`src/rtl/debounce_sync_if.sv`:
```
// Bundle of the debouncer's enable, raw input and conditioned outputs.
// The master side drives en/raw and observes the outputs; the slave is the debouncer.
interface debounce_sync_if;
   logic en;
   logic raw;
   logic level;
   logic rise;
   logic fall;

   modport master (output en, output raw, input level, input rise, input fall);
   modport slave  (input en, input raw, output level, output rise, output fall);
endinterface

```
`src/rtl/debounce_sync.sv`:
```
// Switch/button conditioner: a multi-flop synchronizer followed by a 4-state
// debounce FSM. A new level is accepted only after STABLE_CYCLES consecutive
// equal synchronized samples. The FSM also emits one-cycle rise/fall strobes.
module debounce_sync #(
   parameter int SYNC_STAGES   = 2,
   parameter int STABLE_CYCLES = 4
) (
   input  logic             i_clk,
   input  logic             i_rst,
   debounce_sync_if.slave   bus
);

   localparam int CNT_W = (STABLE_CYCLES > 1) ? $clog2(STABLE_CYCLES) : 1;
   localparam logic [CNT_W-1:0] CNT_MAX = CNT_W'(STABLE_CYCLES - 1);

   typedef enum logic [1:0] {
      S_LOW       = 2'd0,
      S_RISE_WAIT = 2'd1,
      S_HIGH      = 2'd2,
      S_FALL_WAIT = 2'd3
   } state_t;

   logic [SYNC_STAGES-1:0] sync_reg;
   logic                   s;

   state_t                 state_reg, state_next;
   logic [CNT_W-1:0]       cnt_reg, cnt_next;
   logic                   level_reg, level_next;
   logic                   rise_reg, rise_next;
   logic                   fall_reg, fall_next;

   // Synchronizer shift chain; keeps sampling even while the FSM is paused.
   always_ff @(posedge i_clk) begin
      if (i_rst) begin
         sync_reg <= '0;
      end else begin
         sync_reg <= {sync_reg[SYNC_STAGES-2:0], bus.raw};
      end
   end

   assign s = sync_reg[SYNC_STAGES-1];

   // FSM state, stability counter and registered outputs.
   always_ff @(posedge i_clk) begin
      if (i_rst) begin
         state_reg <= S_LOW;
         cnt_reg   <= '0;
         level_reg <= 1'b0;
         rise_reg  <= 1'b0;
         fall_reg  <= 1'b0;
      end else begin
         state_reg <= state_next;
         cnt_reg   <= cnt_next;
         level_reg <= level_next;
         rise_reg  <= rise_next;
         fall_reg  <= fall_next;
      end
   end

   // Next-state logic: hold everything unless enabled; strobes default low.
   always_comb begin
      state_next = state_reg;
      cnt_next   = cnt_reg;
      level_next = level_reg;
      rise_next  = 1'b0;
      fall_next  = 1'b0;
      if (bus.en) begin
         case (state_reg)
            S_LOW: begin
               level_next = 1'b0;
               if (s) begin
                  state_next = S_RISE_WAIT;
                  cnt_next   = CNT_W'(1);
               end else begin
                  cnt_next   = '0;
               end
            end
            S_RISE_WAIT: begin
               if (!s) begin
                  // Glitch rejected: fall back without a strobe.
                  state_next = S_LOW;
                  cnt_next   = '0;
               end else if (cnt_reg == CNT_MAX) begin
                  state_next = S_HIGH;
                  cnt_next   = '0;
                  level_next = 1'b1;
                  rise_next  = 1'b1;
               end else begin
                  cnt_next   = cnt_reg + CNT_W'(1);
               end
            end
            S_HIGH: begin
               level_next = 1'b1;
               if (!s) begin
                  state_next = S_FALL_WAIT;
                  cnt_next   = CNT_W'(1);
               end else begin
                  cnt_next   = '0;
               end
            end
            S_FALL_WAIT: begin
               if (s) begin
                  state_next = S_HIGH;
                  cnt_next   = '0;
               end else if (cnt_reg == CNT_MAX) begin
                  state_next = S_LOW;
                  cnt_next   = '0;
                  level_next = 1'b0;
                  fall_next  = 1'b1;
               end else begin
                  cnt_next   = cnt_reg + CNT_W'(1);
               end
            end
            default: begin
               // Unreachable encodings recover to a clean low state.
               state_next = S_LOW;
               cnt_next   = '0;
               level_next = 1'b0;
            end
         endcase
      end
   end

   assign bus.level = level_reg;
   assign bus.rise  = rise_reg;
   assign bus.fall  = fall_reg;

endmodule
```
`src/flat_wrapper.sv`:
```
// flat-port wrapper written by rule: the top's interface ports become plain ports
module debounce_sync_flat 
#(
   parameter int SYNC_STAGES   = 2,
   parameter int STABLE_CYCLES = 4
)
  (i_clk, i_rst, bus_en, bus_raw, bus_level, bus_rise, bus_fall);
  debounce_sync_if bus_i ();
  input  logic i_clk;
  input  logic i_rst;
  input wire logic [$bits(bus_i.en)-1:0] bus_en;
  input wire logic [$bits(bus_i.raw)-1:0] bus_raw;
  output wire logic [$bits(bus_i.level)-1:0] bus_level;
  output wire logic [$bits(bus_i.rise)-1:0] bus_rise;
  output wire logic [$bits(bus_i.fall)-1:0] bus_fall;
  assign bus_i.en = bus_en;
  assign bus_i.raw = bus_raw;
  assign bus_level = bus_i.level;
  assign bus_rise = bus_i.rise;
  assign bus_fall = bus_i.fall;
  debounce_sync #(.SYNC_STAGES(SYNC_STAGES), .STABLE_CYCLES(STABLE_CYCLES)) u_core (.i_clk(i_clk), .i_rst(i_rst), .bus(bus_i));
endmodule
```
`config.mk`:
```
export PLATFORM = ihp-sg13g2
export DESIGN_NAME = debounce_sync_flat
export DESIGN_NICKNAME = d
export VERILOG_FILES = /design/src/rtl/debounce_sync_if.sv /design/src/rtl/debounce_sync.sv /design/src/flat_wrapper.sv
export SDC_FILE = /design/constraint.sdc
export NUM_CORES = 1
export LEC_CHECK = 0
export ABC_CLOCK_PERIOD_IN_PS = 1200
export BUFFER_PORTS_ARGS = -buffer_cell sg13g2_buf_2
export CORE_AREA = 17 17 80 83
export DETAILED_ROUTE_END_ITERATION = 7
export DIE_AREA = 0 0 97 100
export SLEW_MARGIN = 10
export SYNTH_ARGS = -nofsm -noshare
export SYNTH_HDL_FRONTEND = slang
export SYNTH_SLANG_ARGS = --single-unit
export TNS_END_PERCENT = 5
```
`constraint.sdc`:
```
create_clock -name i_clk -period 1.2 [get_ports i_clk]
set_input_delay 0.24 -clock i_clk [delete_from_list [all_inputs] [get_ports i_clk]]
set_output_delay 0.24 -clock i_clk [all_outputs]
set_load 0.02 [all_outputs]
```
`ihp-sg13g2_excerpts/config.mk`:
```
# From ihp-sg13g2/config.mk (excerpt)
# The design's config.mk overrides what is set with ?=.
export DONT_USE_CELLS += \
sg13g2_lgcp_1 \
sg13g2_sighold \
sg13g2_slgcp_1 \
sg13g2_dfrbp_2
export IO_PLACER_V ?= Metal2
export IO_PLACER_H ?= Metal3
export MIN_ROUTING_LAYER    ?= Metal2
export MAX_ROUTING_LAYER    ?= Metal5
```
`ihp-sg13g2_excerpts/tech.lef`:
```
# From ihp-sg13g2/lef/sg13g2_tech.lef (excerpt)
LAYER Metal1
  TYPE ROUTING ;
  DIRECTION HORIZONTAL ;
  PITCH 0.42 ;
  WIDTH 0.16 ;
END Metal1
LAYER Metal2
  TYPE ROUTING ;
  DIRECTION VERTICAL ;
  PITCH 0.48 ;
  WIDTH 0.20 ;
END Metal2
LAYER Metal3
  TYPE ROUTING ;
  DIRECTION HORIZONTAL ;
  PITCH 0.42 ;
  WIDTH 0.20 ;
END Metal3
LAYER Metal4
  TYPE ROUTING ;
  DIRECTION VERTICAL ;
  PITCH 0.48 ;
  WIDTH 0.20 ;
END Metal4
LAYER Metal5
  TYPE ROUTING ;
  DIRECTION HORIZONTAL ;
  PITCH 0.42 ;
  WIDTH 0.20 ;
END Metal5
# From ihp-sg13g2/lef/sg13g2_stdcell.lef (excerpt)
SITE CoreSite
  CLASS CORE ;
  SIZE 0.48 BY 3.78 ;
END CoreSite
```
`ihp-sg13g2_excerpts/setRC.tcl`:
```
# From ihp-sg13g2/setRC.tcl (excerpt)
# kohm/um and pF/um, for estimates until the routed wires are extracted.
set_layer_rc -layer Metal2 -resistance 2.53519E-03 -capacitance 1.69121E-04
set_layer_rc -layer Metal3 -resistance 1.54329E-03 -capacitance 1.82832E-04
set_layer_rc -layer Metal4 -resistance 6.31424E-04 -capacitance 1.66454E-04
set_layer_rc -layer Metal5 -resistance 6.84051E-04 -capacitance 8.57431E-05
set_wire_rc -signal -resistance 2.07259E-03 -capacitance 1.73072E-04
set_wire_rc -clock -resistance 2.48603E-03 -capacitance 1.44812E-04
```
`ihp-sg13g2_excerpts/cells.lib`:
```
/* Parts of the Liberty data used for synthesis and timing (excerpt, values as in the source). It
   holds, for a selection of cell families, the type with the most total area after synthesis of the
   first run. It also covers part of the worst setup path after synthesis of the first run. Some of
   that path's arcs have their delay table, in full. Where several tables fit an arc's edges, the
   slowest sets its delay; tables that set no delay on this path are left out. Further tables are
   examples, with their first few index points only. Everything else is left out. */
/* ihp-sg13g2/lib/sg13g2_stdcell_typ_1p20V_25C.lib */
library (sg13g2_stdcell_typ_1p20V_25C) {
  delay_model : table_lookup;
  capacitive_load_unit (1,pf);
  leakage_power_unit : "1pW";
  time_unit : "1ns";
  voltage_unit : "1V";
  nom_temperature : 25;
  nom_voltage : 1.2;
  operating_conditions (sg13g2_stdcell_typ_1p20V_25C) {
    process : 1;
    temperature : 25;
    voltage : 1.2;
  }
  lu_table_template (TIMING_DELAY_7x7ds1) {
    variable_1 : input_net_transition;
    variable_2 : total_output_net_capacitance;
  }
  power_lut_template (passive_POWER_7x1ds1) {
    variable_1 : input_transition_time;
  }
  cell (sg13g2_a22oi_1) {
    area : 10.8486;
    cell_leakage_power : 138.865;
    pin (Y) {
      direction : "output";
      function : "!((A1*A2)+(B1*B2))";
      timing () {
        related_pin : "B1";
        timing_sense : negative_unate;
        timing_type : combinational;
        when : "(A1 * !A2)";
        cell_rise (TIMING_DELAY_7x7ds1) {
          index_1 ("0.0186, 0.0966, 0.174, 0.3294, 0.6408, 1.263, 2.5074");
          index_2 ("0.001, 0.0234, 0.039, 0.0648, 0.108, 0.18, 0.3");
          values ( \
            "0.0570122, 0.189285, 0.279486, 0.428416, 0.677611, 1.09264, 1.78424", \
            "0.0875936, 0.225227, 0.315707, 0.46484, 0.714441, 1.12967, 1.82213", \
            "0.108453, 0.259634, 0.350844, 0.499918, 0.749359, 1.16515, 1.85599", \
            "0.1374, 0.321113, 0.41991, 0.572738, 0.822456, 1.23777, 1.92887", \
            "0.176961, 0.416226, 0.535882, 0.70812, 0.969771, 1.38781, 2.07851", \
            "0.227735, 0.547114, 0.701041, 0.916426, 1.22169, 1.67299, 2.37297", \
            "0.292571, 0.718108, 0.926576, 1.20906, 1.60081, 2.14383, 2.92616" \
          );
        }
      }
    }
    pin (A1) {
      direction : "input";
      capacitance : 0.00310361;
      rise_capacitance : 0.00308057;
      fall_capacitance : 0.00312665;
    }
    pin (A2) {
      direction : "input";
      capacitance : 0.00309569;
      rise_capacitance : 0.00314706;
      fall_capacitance : 0.00304433;
    }
    pin (B1) {
      direction : "input";
      capacitance : 0.00303787;
      rise_capacitance : 0.00317505;
      fall_capacitance : 0.0029007;
    }
    pin (B2) {
      direction : "input";
      capacitance : 0.00301539;
      rise_capacitance : 0.00307879;
      fall_capacitance : 0.002952;
    }
  }
  cell (sg13g2_and4_1) {
    area : 14.5152;
    cell_leakage_power : 151.909;
    pin (X) {
      direction : "output";
      function : "(A*B*C*D)";
    }
    pin (A) {
      direction : "input";
      capacitance : 0.00236977;
      rise_capacitance : 0.0023564;
      fall_capacitance : 0.00238314;
    }
    pin (B) {
      direction : "input";
      capacitance : 0.00249579;
      rise_capacitance : 0.00253026;
      fall_capacitance : 0.00246131;
    }
    pin (C) {
      direction : "input";
      capacitance : 0.00249119;
      rise_capacitance : 0.00253497;
      fall_capacitance : 0.00244741;
    }
    pin (D) {
      direction : "input";
      capacitance : 0.00249915;
      rise_capacitance : 0.00255237;
      fall_capacitance : 0.00244592;
    }
  }
  cell (sg13g2_dfrbpq_1) {
    area : 48.9888;
    cell_leakage_power : 510.516;
    pin (Q) {
      direction : "output";
      function : "IQ";
    }
    pin (CLK) {
      direction : "input";
      capacitance : 0.00276968;
      rise_capacitance : 0.00296935;
      fall_capacitance : 0.00253673;
      internal_power () {
        rise_power (passive_POWER_7x1ds1) {
          index_1 ("0.0186, 0.0966, 0.174");
          values ( \
            "0.0110468, 0.0106605, 0.0106869" \
          );
        }
      }
    }
    pin (D) {
      direction : "input";
      capacitance : 0.00141962;
      rise_capacitance : 0.00140953;
      fall_capacitance : 0.00142972;
    }
    pin (RESET_B) {
      direction : "input";
      capacitance : 0.00508666;
      rise_capacitance : 0.00509659;
      fall_capacitance : 0.00507838;
    }
    ff (IQ,IQN) {
      clear : "RESET_B'";
      clocked_on : "CLK";
      next_state : "D";
    }
  }
  cell (sg13g2_nand3b_1) {
    area : 12.7008;
    cell_leakage_power : 134.524;
    pin (Y) {
      direction : "output";
      function : "!(!A_N*B*C)";
      timing () {
        related_pin : "A_N";
        timing_sense : positive_unate;
        timing_type : combinational;
        cell_fall (TIMING_DELAY_7x7ds1) {
          index_1 ("0.0186, 0.0966, 0.174, 0.3294, 0.6408, 1.263, 2.5074");
          index_2 ("0.001, 0.0234, 0.039, 0.0648, 0.108, 0.18, 0.3");
          values ( \
            "0.0761481, 0.214057, 0.307378, 0.461502, 0.71923, 1.14883, 1.86472", \
            "0.107709, 0.245637, 0.339225, 0.493611, 0.751407, 1.18122, 1.89755", \
            "0.127132, 0.265134, 0.35891, 0.513288, 0.772956, 1.2013, 1.91731", \
            "0.155041, 0.292877, 0.386609, 0.541097, 0.799201, 1.22905, 1.94541", \
            "0.192686, 0.330485, 0.424028, 0.578499, 0.836764, 1.26663, 1.98261", \
            "0.239366, 0.381156, 0.473999, 0.627672, 0.88559, 1.31557, 2.03175", \
            "0.293573, 0.447047, 0.540555, 0.693723, 0.950757, 1.38022, 2.09688" \
          );
        }
      }
    }
    pin (A_N) {
      direction : "input";
      capacitance : 0.00222256;
      rise_capacitance : 0.00225252;
      fall_capacitance : 0.00219259;
    }
    pin (B) {
      direction : "input";
      capacitance : 0.00297309;
      rise_capacitance : 0.00307879;
      fall_capacitance : 0.00286738;
    }
    pin (C) {
      direction : "input";
      capacitance : 0.00298984;
      rise_capacitance : 0.00311115;
      fall_capacitance : 0.00286853;
    }
  }
  cell (sg13g2_nor2b_1) {
    area : 9.072;
    cell_leakage_power : 130.258;
    pin (Y) {
      direction : "output";
      function : "!(A+!B_N)";
    }
    pin (A) {
      direction : "input";
      capacitance : 0.00292348;
      rise_capacitance : 0.00299738;
      fall_capacitance : 0.00284958;
    }
    pin (B_N) {
      direction : "input";
      capacitance : 0.00226593;
      rise_capacitance : 0.00229613;
      fall_capacitance : 0.00223574;
    }
  }
  cell (sg13g2_or2_1) {
    area : 9.072;
    pin (X) {
      direction : "output";
      function : "(A+B)";
      timing () {
        related_pin : "B";
        timing_sense : positive_unate;
        timing_type : combinational;
        cell_rise (TIMING_DELAY_7x7ds1) {
          index_1 ("0.0186, 0.0966, 0.174, 0.3294, 0.6408, 1.263, 2.5074");
          index_2 ("0.001, 0.0234, 0.039, 0.0648, 0.108, 0.18, 0.3");
          values ( \
            "0.0521907, 0.117816, 0.161141, 0.232647, 0.352077, 0.551049, 0.882594", \
            "0.0863646, 0.152687, 0.196159, 0.267878, 0.387377, 0.586647, 0.917926", \
            "0.107793, 0.174958, 0.218268, 0.289655, 0.40913, 0.608383, 0.940146", \
            "0.137422, 0.208057, 0.251153, 0.322367, 0.44155, 0.640166, 0.97187", \
            "0.17784, 0.256269, 0.299015, 0.369789, 0.488455, 0.687615, 1.01918", \
            "0.228646, 0.320902, 0.363674, 0.434384, 0.553135, 0.751489, 1.08225", \
            "0.29044, 0.405485, 0.452266, 0.524548, 0.644337, 0.84397, 1.17449" \
          );
        }
      }
    }
    pin (A) {
      direction : "input";
      capacitance : 0.00246875;
      rise_capacitance : 0.0024593;
      fall_capacitance : 0.00247819;
    }
    pin (B) {
      direction : "input";
      capacitance : 0.00229712;
      rise_capacitance : 0.00234896;
      fall_capacitance : 0.00224527;
    }
  }
}
```
* Use of the excerpt's cells after synthesis of the first run
** Cells by type
- dfrbpq_1 :: count 9, area of all instances 440.9 µm²
- nand3b_1 :: count 3, area of all instances 38.1 µm²
- nor2b_1 :: count 4, area of all instances 36.3 µm²
- a22oi_1 :: count 3, area of all instances 32.5 µm²
- and4_1 :: count 1, area of all instances 14.5 µm²
- or2_1 :: count 1, area of all instances 9.1 µm²
- other types (13) :: count 24, area of all instances 212.3 µm²
- total :: count 45, area of all instances 783.7 µm²

* Cell delays on the worst setup path before layout of the first run
OpenSTA, ideal clock, no wires.
** Launch
- Path kind :: input-to-reg
- Arrival at the input port :: 0.2400 ns
** Arcs
- buf_4 :: pins A to X, transitions fall to fall, input transition 0.0000 ns, load capacitance 0.0276 pF, arc delay 0.0719 ns, output arrival 0.3119 ns
- nand3b_1 :: pins A_N to Y, transitions fall to fall, input transition 0.0352 ns, load capacitance 0.0053 pF, arc delay 0.1091 ns, output arrival 0.4210 ns
- nand2b_1 :: pins A_N to Y, transitions fall to fall, input transition 0.0798 ns, load capacitance 0.0029 pF, arc delay 0.0961 ns, output arrival 0.5171 ns
- a22oi_1 :: pins B1 to Y, transitions fall to rise, input transition 0.0344 ns, load capacitance 0.0024 pF, arc delay 0.0712 ns, output arrival 0.5883 ns
- or2_1 :: pins B to X, transitions rise to rise, input transition 0.0625 ns, load capacitance 0.0014 pF, arc delay 0.0726 ns, output arrival 0.6609 ns
** At the end point
- Arrival :: 0.6609 ns
- Required time :: 1.0849 ns
- Setup slack :: 0.4240 ns

==> reports/results.md, run 1 <==
• run status: completed
• # clock sinks: 9
• Clock H-tree levels: 1
• number of global-route vias before repair: 332
• Ys Warns: 1
• most frequent cells in the layout: sg13g2_buf_2, sg13g2_dfrbpq_1, sg13g2_tiehi, sg13g2_nand2_1, sg13g2_nor2b_1
• Die Span Y: 100 µm
• via count: 327
• Initial Utilization: 20.77%
• clock-pin slew on the worst setup and hold paths: 0.06 ns
• R2R cell count: 4
• # DRC: 0
• first-pass GRT wire length: 1879 µm
• area of the core: 0.003774 mm²
• number of clock buffers inserted by TritonCTS: 3
• number of max-fanout violations in the final report: 0
• number of standard-cell rows in the floorplan: 16
• data arrival time of the critical path: 0.91 ns
• flop and latch count out of synthesis: 9
• worst hold margin: 0.2198 ns
• clock latency of the later-clocked register in the worst-skew pair: 0.16 ns
• CTS Hold Bufs: 0
• chain of cells forming the critical path: and4_1 > nand3b_1 > a22oi_1 > or2_1
• critical path data required time: 1.25 ns
• type of the tightest min-delay check: input pin to register
• static leakage power: 178.9 nW
• top-level I/O count: 7
• average size of a mapped cell: 17.42 µm²
• launch point of the worst hold path: bus_raw
• Worst path max stage delay: 0.27 ns
• post-cts gate resize count: 0
• Hold Path Cell Cnt: 2
• sort of element at the start of the critical path: register
• nature of the critical path endpoint: register
• worst path bufs/invs: 0
• max-cap violation count: 0
• via density per instance: 5.190
• final estimated routing congestion in global placement: 0.4591
• relative max-transition margin: 93.34%
• CTS root buffer: sg13g2_buf_2
• share of layout cells above drive strength 1: 14.29%
• final cell count without fillers: 63
• final layout net count: 68
• number of cells after detailed placement: 59
• most common flop cell mapped by yosys: sg13g2_dfrbpq_1
• fraction of the yosys area taken by sequential cells: 56.26%
• worst vdd rail ir drop: 2554 µV
• count of fill cells added during filler insertion: 267
• Final Hold Fails: 0
• worst-path maximum fanout: 8
• router iterations before antenna repair: 4
• number of antenna violations at the first check in global routing: 0
• Port Buf Inserts: 6
• actual transition at the worst max-transition pin: 0.1670 ns
• flop2flop setup slack: 0.34 ns
• storage element area: 440.9 µm²
• area growth from synthesis to final layout: 17.59%
• worst-case hold path end point: u_core.sync_reg[0]$_SDFF_PP0_
• post-CTS setup buffer count: 0
• classification of the worst setup path: register to register
• cell at the slowest stage of the critical path: sg13g2_dfrbpq_1
• largest net degree at the start of global routing: 9
• overall die width: 97 µm
• worst-case clock skew: 0.006074 ns
• sum of negative setup slack: 0 ns
• unrepaired setup endpoints after global routing: false
• Slew Limit Fails: 0
• final setup violation count: 0
• combined area of the multi-input logic cells: 310.3 µm²
• count of inserted tapcells: 0
• routed wire length per instance: 17.00 µm
• buffer depth of the longest clock path: 2
• final critical delay including setup and external delays: 0.8618 ns
• TritonCTS clock tree: done
• combined global-route utilization of all metal layers: 1.939%
• Cell Area, Synth: 783.8 µm²
• final cycle utilization of the critical path: 71.81%
• Antenna Nets Post-Route: 0
• area of the die: 0.009700 mm²
• instance count of the mapped netlist: 45
• Crit path max-delay family: simple AND/OR/NAND/NOR gates
• reg-to-reg endpoint: u_core.bus.level$_SDFFE_PP0P_
• Power Dens Cells: 594.5 mW/mm²
• number of DRC markers in iteration 0: 52
• area after detailed placement: 889.1 µm²
• final non-filler cell area: 921.7 µm²
• distinct cell type count of the synthesized netlist: 19
• Critical R2R Launch: u_core.state_reg[0]$_SDFFE_PP0P_
• peak clock frequency supported by timing: 1160 MHz
• post-detailed-routing wire length: 1071 µm
• antenna cells: 0
• remaining global-route overflow: 0
[power breakdown]
part           switching, mW  total, mW  internal (mW)
sequential           0.00272      0.411          0.408
clock                 0.0656      0.118         0.0521
combinational         0.0107     0.0191        0.00845
total                 0.0790      0.548          0.469
[Yosys cell counts, types with 2 or more instances]
cell / count / area [µm²]
sg13g2_nor2b_1: 4 / 36.29
sg13g2_a21oi_1: 3 / 27.22
sg13g2_nand3b_1: 3 / 38.10
sg13g2_a22oi_1: 3 / 32.55
sg13g2_nand2_1: 5 / 36.29
sg13g2_nor2_1: 3 / 21.77
sg13g2_dfrbpq_1: 9 / 440.9
sg13g2_inv_1: 2 / 10.89
sg13g2_nand3_1: 3 / 27.22
[metal layers]
| metal | vias to the layer above | track usage, % | routed length [µm] |
|---|---|---|---|
| Metal3 | 2 | 3.418 | 540 |
| Metal1 | 189 | - | - |
| Metal2 | 136 | 4.475 | 524 |
| Metal5 | - | 0 | 0 |
| Metal4 | 0 | 0 | 6 |
[per-stage QoR]
stage                     power [mW]  setup WS, ns  utilization (%)
final                         0.5480        0.3382            24.42
after global routing          0.5709        0.2648            24.42
after CTS                     0.5542        0.3331            24.42
after detailed placement      0.4363        0.3208            23.56
after global placement        0.4361        0.3359            23.56
after floorplan               0.4307        0.4240                -
[worst max-delay path by stage]
stage,start,cells after the start,to,slack [ns]
2_1_floorplan,i_rst,5,u_core.bus.level$_SDFFE_PP0P_,0.42
3_3_place_gp,bus_en,5,u_core.bus.level$_SDFFE_PP0P_,0.34
3_5_place_dp,bus_en,5,u_core.bus.level$_SDFFE_PP0P_,0.32
4_1_cts,u_core.state_reg[0]$_SDFFE_PP0P_,4,u_core.bus.level$_SDFFE_PP0P_,0.33
5_1_grt,u_core.state_reg[0]$_SDFFE_PP0P_,4,u_core.bus.level$_SDFFE_PP0P_,0.26
6_report,u_core.state_reg[0]$_SDFFE_PP0P_,4,u_core.bus.level$_SDFFE_PP0P_,0.34
[cell families (layout without fill, tap and decap cells)]
| family | after synthesis | after routing | share of synthesized area, % |
|---|---|---|---|
| other | 1 | 9 | 0.9261 |
| xor gates and xnor gates | 1 | 1 | 1.852 |
| buffers and inverters | 3 | 13 | 3.241 |
| DFF | 9 | 9 | 56.26 |
| and+or+nand+nor | 24 | 24 | 28.48 |
| AOI/OAI and AO/OA | 7 | 7 | 9.246 |
[final cells by class]
cell class,count,area share [%]
sequential,9,47.83
multi-input combinational,32,33.66
tie,9,7.087
timing repair buffer,7,6.693
clock buffer,3,2.953
inverter,2,1.181
clock inverter,1,0.5906
Power figures use the tool's default switching activity.
==> inputs of run 2 (changes only) <==
--- a/config.mk
+++ b/config.mk
@@ -5,7 +5,7 @@
 export SDC_FILE = /design/constraint.sdc
 export NUM_CORES = 1
 export LEC_CHECK = 0
-export ABC_CLOCK_PERIOD_IN_PS = 1200
+export ABC_CLOCK_PERIOD_IN_PS = 800
 export BUFFER_PORTS_ARGS = -buffer_cell sg13g2_buf_2
 export CORE_AREA = 17 17 80 83
 export DETAILED_ROUTE_END_ITERATION = 7
==> constraint.sdc (replaced) <==
create_clock -name i_clk -period 0.8 [get_ports i_clk]
set_input_delay 0.16 -clock i_clk [delete_from_list [all_inputs] [get_ports i_clk]]
set_output_delay 0.16 -clock i_clk [all_outputs]
set_load 0.02 [all_outputs]
==> run 2 against run 1 <==
Cell count increased by 13%. First-iteration DRC count decreased by 75%. Combinational power increased by 99%. Total power increased by 50%. Clock power increased by 44%. Worst hold slack got worse by 0.070 ns. Cell area increased by 8.9%. Critical path depth unchanged. Die area unchanged. Clock skew decreased by 0.0045 ns. Via count increased by 11%. Critical path type unchanged.
==> reports/results.md, run 2 (same netlist as run 1, synthesis figures left out) <==
• final non-filler cell area: 0.001003 mm²
• static leakage power: 174.1 nW
• proportion of power drawn by flip-flops and latches: 74.7%
• number of max-fanout violations in the final report: 0
• part of the total power dissipated in the clock network: 20.7%
• data arrival time of the critical path: 0.80 ns
• largest net degree at the start of global routing: 8
• final critical delay including setup and external delays: 0.7698 ns
• type of the tightest min-delay check: input pin to register
• final cycle utilization of the critical path: 96.22%
• # DRC: 0
• Power Dens Cells: 821.4 mW/mm²
• most frequent standard cell in the layout excluding fill and tap cells: sg13g2_buf_2
• final estimated routing congestion in global placement: 0.4585
• classification of the worst setup path: register to register
• first-pass GRT wire length: 2217 µm
• worst-case clock skew: 0.001595 ns
• launch point of the worst hold path: bus_raw
• Final Hold Fails: 0
• worst hold margin: 0.1500 ns
• critical path data required time: 0.83 ns
• Combinational Power Share: 4.6%
• detailed placement HPWL: 945.4 µm
• via count: 362
• buffer depth of the longest clock path: 2
• number of cells after detailed placement: 66
• routed wire length per instance: 16.69 µm
• # clock sinks: 9
• max-cap violation count: 0
• via density per instance: 5.099
• worst-path maximum fanout: 4
• final setup violation count: 0
• TritonCTS clock tree: done
• Critical R2R Launch: u_core.sync_reg[1]$_SDFF_PP0_
• sort of element at the start of the critical path: register
• number of global-route vias before repair: 399
• overall die width: 97 µm
• Hold Path Cell Cnt: 2
• number of DRC markers in iteration 0: 13
• clock-pin slew on the worst setup and hold paths: 0.05 ns
• area of the core: 0.003774 mm²
• Slew Limit Fails: 0
• remaining global-route overflow: 0
• nature of the critical path endpoint: register
• clock latency of the later-clocked register in the worst-skew pair: 0.15 ns
• Clock H-tree levels: 1
• CTS root buffer: sg13g2_buf_2
• router iterations before antenna repair: 4
• relative max-transition margin: 92.93%
• top-level I/O count: 7
• combined global-route utilization of all metal layers: 2.206%
• worst vdd rail ir drop: 7052 µV
• Antenna Nets Post-Route: 0
• flop2flop setup slack: 0.03 ns
• most frequent cells in the layout: sg13g2_buf_2, sg13g2_tiehi, sg13g2_dfrbpq_1, sg13g2_nand2_1, sg13g2_buf_1
• Port Buf Inserts: 6
• count of inserted tapcells: 0
• CTS Hold Bufs: 0
• area of the die: 0.009700 mm²
• number of clock buffers inserted by TritonCTS: 3
• area after detailed placement: 943.5 µm²
• antenna cells: 0
• unrepaired setup endpoints after global routing: true
• Net Sw Power: 115.1 µW
• R2R cell count: 4
• Die Span Y: 100 µm
• fraction of power spent switching nets: 13.96%
• peak clock frequency supported by timing: 1299 MHz
• number of antenna violations at the first check in global routing: 0
• run status: completed
• number of standard-cell rows in the floorplan: 16
• crit path from: u_core.sync_reg[1]$_SDFF_PP0_
• count of fill cells added during filler insertion: 268
• share of layout cells above drive strength 1: 23.94%
• Cell Int Power: 708.9 µW
• actual transition at the worst max-transition pin: 0.1773 ns
• final layout net count: 76
• Initial Utilization: 20.77%
• post-detailed-routing wire length: 1185 µm
• final cell count without fillers: 71
• area growth from synthesis to final layout: 28.01%
## run 2: changes by cell type in the layout (fill, tap and decap cells not counted)
cell | previous run | this run
sg13g2_nor4_1 | 1 | 0
sg13g2_dfrbpq_2 | 0 | 3
sg13g2_nor4_2 | 0 | 1
sg13g2_buf_2 | 9 | 13
sg13g2_buf_1 | 1 | 5
sg13g2_dfrbpq_1 | 9 | 6
## run 2: layout make-up
| class | count | area [µm²] | area share (%) |
|---|---|---|---|
| Sequential cell | 9 | 446.3 | 44.48 |
| Tie cell | 9 | 65.32 | 6.510 |
| Timing Repair Buffer | 15 | 127.0 | 12.66 |
| Clock inverter | 1 | 5.443 | 0.5425 |
| Inverter | 2 | 10.89 | 1.085 |
| Multi-Input combinational cell | 32 | 321.1 | 32.01 |
| Clock buffer | 3 | 27.22 | 2.712 |
## run 2: metrics by stage
stage | total power [mW] | util (%) | TNS (ns) | setup slack [ns]
final | 0.8241 | 26.59 | 0 | 0.03022
after global routing | 0.8554 | 26.59 | -0.07816 | -0.03374
after CTS | 0.8286 | 25.87 | 0 | 0.002379
after detailed placement | 0.6599 | 25.00 | 0 | 0.02098
after global placement | 0.6588 | 25.00 | 0 | 0.02152
after floorplan | 0.6461 | - | 0 | 0.03371
## run 2: worst paths after layout
kind / end
worst max-delay path: u_core.cnt_reg[1]$_SDFFE_PP0P_
worst min-delay path: u_core.sync_reg[0]$_SDFF_PP0_
worst max register to register: u_core.cnt_reg[1]$_SDFFE_PP0P_
worst min register to register: u_core.sync_reg[1]$_SDFF_PP0_
## run 2: what timing repair did
action | 4_1_cts | 5_1_grt
gates resized for setup | 0 | 6
endpoints found under the setup margin | 0 | 5
setup buffers | 0 | 1
## run 2: metal layers
layer	track usage, %	vias up	share of wire [%]	routed length [µm]
Metal5	0	-	0	0
Metal4	0	0	0	0
Metal3	3.950	0	47	562
Metal2	5.008	156	53	623
Metal1	-	206	-	-
## run 2: power groups by stage
stage	Combinational, mW	Clock (mW)	Sequential [mW]
after CTS	0.0361	0.179	0.614
after global routing	0.0438	0.197	0.615
after floorplan	0.0210	0	0.625
after global placement	0.0352	0	0.624
final	0.0381	0.170	0.616
after detailed placement	0.0361	0	0.624
## run 2: worst max-delay path, cell delays in order, from the launching register on
cell	delay [ns]
sg13g2_dfrbpq_2	0.20
sg13g2_xor2_1	0.19
sg13g2_a21o_1	0.15
sg13g2_a22oi_1	0.06
sg13g2_nor2_1	0.06
==> inputs of run 3 (changes only) <==
--- a/config.mk
+++ b/config.mk
@@ -6,7 +6,7 @@
 export NUM_CORES = 1
 export LEC_CHECK = 0
 export ABC_CLOCK_PERIOD_IN_PS = 800
-export BUFFER_PORTS_ARGS = -buffer_cell sg13g2_buf_2
+export BUFFER_PORTS_ARGS = -buffer_cell sg13g2_buf_1
 export CORE_AREA = 17 17 80 83
 export DETAILED_ROUTE_END_ITERATION = 7
 export DIE_AREA = 0 0 97 100
==> run 3 against run 2 <==
Sequential cell count is the same. Combinational power shrank 5%. First-iteration DRC count grew 69%. Critical path depth is the same. Highest routed layer is now Metal4. Via count grew 4.1%.
==> reports/results.md, run 3 (same netlist as run 1, synthesis figures left out) <==
• run status: completed
• via density per instance: 5.164
• area of the die: 0.009700 mm²
• routed wire length per instance: 16.47 µm
• static leakage power: 172.9 nW
• Clock H-tree levels: 1
• via count: 377
• sort of element at the start of the critical path: register
• Net Sw Power: 114.7 µW
• Power Dens Cells: 812.5 mW/mm²
• final critical delay including setup and external delays: 0.7786 ns
• most frequent standard cell in the layout excluding fill and tap cells: sg13g2_buf_1
• worst-case clock skew: 0.002710 ns
• first-pass GRT wire length: 2052 µm
• Slew Limit Fails: 0
• number of antenna violations at the first check in global routing: 0
• final setup margin: 0.02139 ns
• worst setup slack before clock tree synthesis: 0.008845 ns
• Final Hold Fails: 0
• part of the total power dissipated in the clock network: 20.7%
• nature of the critical path endpoint: register
• storage element area: 448.2 µm²
• number of max-fanout violations in the final report: 0
• clock-pin slew on the worst setup and hold paths: 0.05 ns
• unrepaired setup endpoints after global routing: true
• TritonCTS clock tree: done
• actual transition at the worst max-transition pin: 0.1647 ns
• Combinational Power Share: 4.4%
• peak clock frequency supported by timing: 1284 MHz
• clock latency of the later-clocked register in the worst-skew pair: 0.15 ns
• max-cap violation count: 0
• worst-path maximum fanout: 4
• Port Buf Inserts: 6
• Antenna Nets Post-Route: 0
• count of inserted tapcells: 0
• # DRC: 0
• number of DRC markers in iteration 0: 22
• fraction of power spent switching nets: 13.95%
• final layout net count: 78
• largest net degree at the start of global routing: 8
• Die Span Y: 100 µm
• final estimated routing congestion in global placement: 0.4615
• Cell Int Power: 707.8 µW
• post-detailed-routing wire length: 1202 µm
• number of clock buffers inserted by TritonCTS: 3
• data arrival time of the critical path: 0.82 ns
• most frequent cells in the layout: sg13g2_buf_1, sg13g2_tiehi, sg13g2_buf_2, sg13g2_nand2_1, sg13g2_dfrbpq_1
• area of the core: 0.003774 mm²
• Initial Utilization: 20.77%
• # clock sinks: 9
• CTS root buffer: sg13g2_buf_2
• classification of the worst setup path: register to register
• antenna cells: 0
• area growth from synthesis to final layout: 29.17%
• Util after Layout: 26.83%
• buffer depth of the longest clock path: 2
• CTS Hold Bufs: 0
• relative max-transition margin: 93.43%
• critical path data required time: 0.84 ns
• proportion of power drawn by flip-flops and latches: 74.9%
• number of global-route vias before repair: 390
• remaining global-route overflow: 0
• top-level I/O count: 7
• detailed placement HPWL: 948.5 µm
• worst vdd rail ir drop: 2692 µV
• combined global-route utilization of all metal layers: 1.984%
• final cycle utilization of the critical path: 97.33%
• final setup violation count: 0
• number of standard-cell rows in the floorplan: 16
• combined area of the multi-input logic cells: 310.3 µm²
• share of layout cells above drive strength 1: 15.07%
• type of the tightest min-delay check: input pin to register
• overall die width: 97 µm
• count of fill cells added during filler insertion: 275
• router iterations before antenna repair: 4
[run 3: cell count changes in the layout (fill, tap and decap cells not counted), sizes merged]
cell / delta
buf: +2
[run 3: what timing repair did]
item / 4_1_cts / 5_1_grt
setup buffers: 0 / 1
setup endpoints to repair: 0 / 5
gates resized for setup: 0 / 8
[run 3: final cells by class]
class / count / share of cell area, %
Multi-Input combinational cell: 32 / 30.65
Timing Repair Buffer: 17 / 14.34
Clock inverter: 1 / 0.5376
Tie cell: 9 / 6.452
Inverter: 2 / 1.075
Sequential cell: 9 / 44.27
Clock buffer: 3 / 2.688
[run 3: metrics by stage]
step | instances | instance area [µm²] | TNS [ns] | power (mW) | hold slack [ns]
after floorplan | 53 | 841.9 | 0 | 0.6461 | 0.2459
after CTS | 72 | 978.0 | 0 | 0.8286 | 0.1359
after global placement | 68 | 945.3 | 0 | 0.6576 | 0.2499
after global routing | 73 | 1012 | -0.09161 | 0.8588 | 0.1330
final | 73 | 1012 | 0 | 0.8226 | 0.1443
after detailed placement | 68 | 945.3 | 0 | 0.6585 | 0.2570
[run 3: power groups by stage]
stage | registers (mW) | logic [mW] | clock network (mW)
finish | 0.616 | 0.0363 | 0.170
global route | 0.614 | 0.0412 | 0.203
detailed placement | 0.624 | 0.0342 | 0
floorplan | 0.625 | 0.0210 | 0
CTS | 0.614 | 0.0342 | 0.180
global placement | 0.624 | 0.0335 | 0
[run 3: worst max-delay path, cell delays in order (launching register included)]
cell             delay [ns]
sg13g2_dfrbpq_2        0.21
sg13g2_and4_1          0.18
sg13g2_nand3b_1        0.11
sg13g2_a22oi_1         0.09
sg13g2_or2_1           0.08
[run 3: path summary, 6_finish.rpt]
path                             startpoint                       endpoint  slack, ns  depth (start not counted)
max          u_core.cnt_reg[0]$_SDFFE_PP0P_  u_core.bus.level$_SDFFE_PP0P_       0.02                          4
min                                 bus_raw  u_core.sync_reg[0]$_SDFF_PP0_       0.14                          2
max reg2reg  u_core.cnt_reg[0]$_SDFFE_PP0P_  u_core.bus.level$_SDFFE_PP0P_       0.02                          4
min reg2reg   u_core.sync_reg[0]$_SDFF_PP0_  u_core.sync_reg[1]$_SDFF_PP0_       0.27                          1
[run 3: routing by layer]
metal	vias to the layer above	track usage [%]	wire length, µm
Metal3	2	3.646	568
Metal2	165	4.369	626
Metal5	-	0	0
Metal4	0	0	7
Metal1	210	-	-
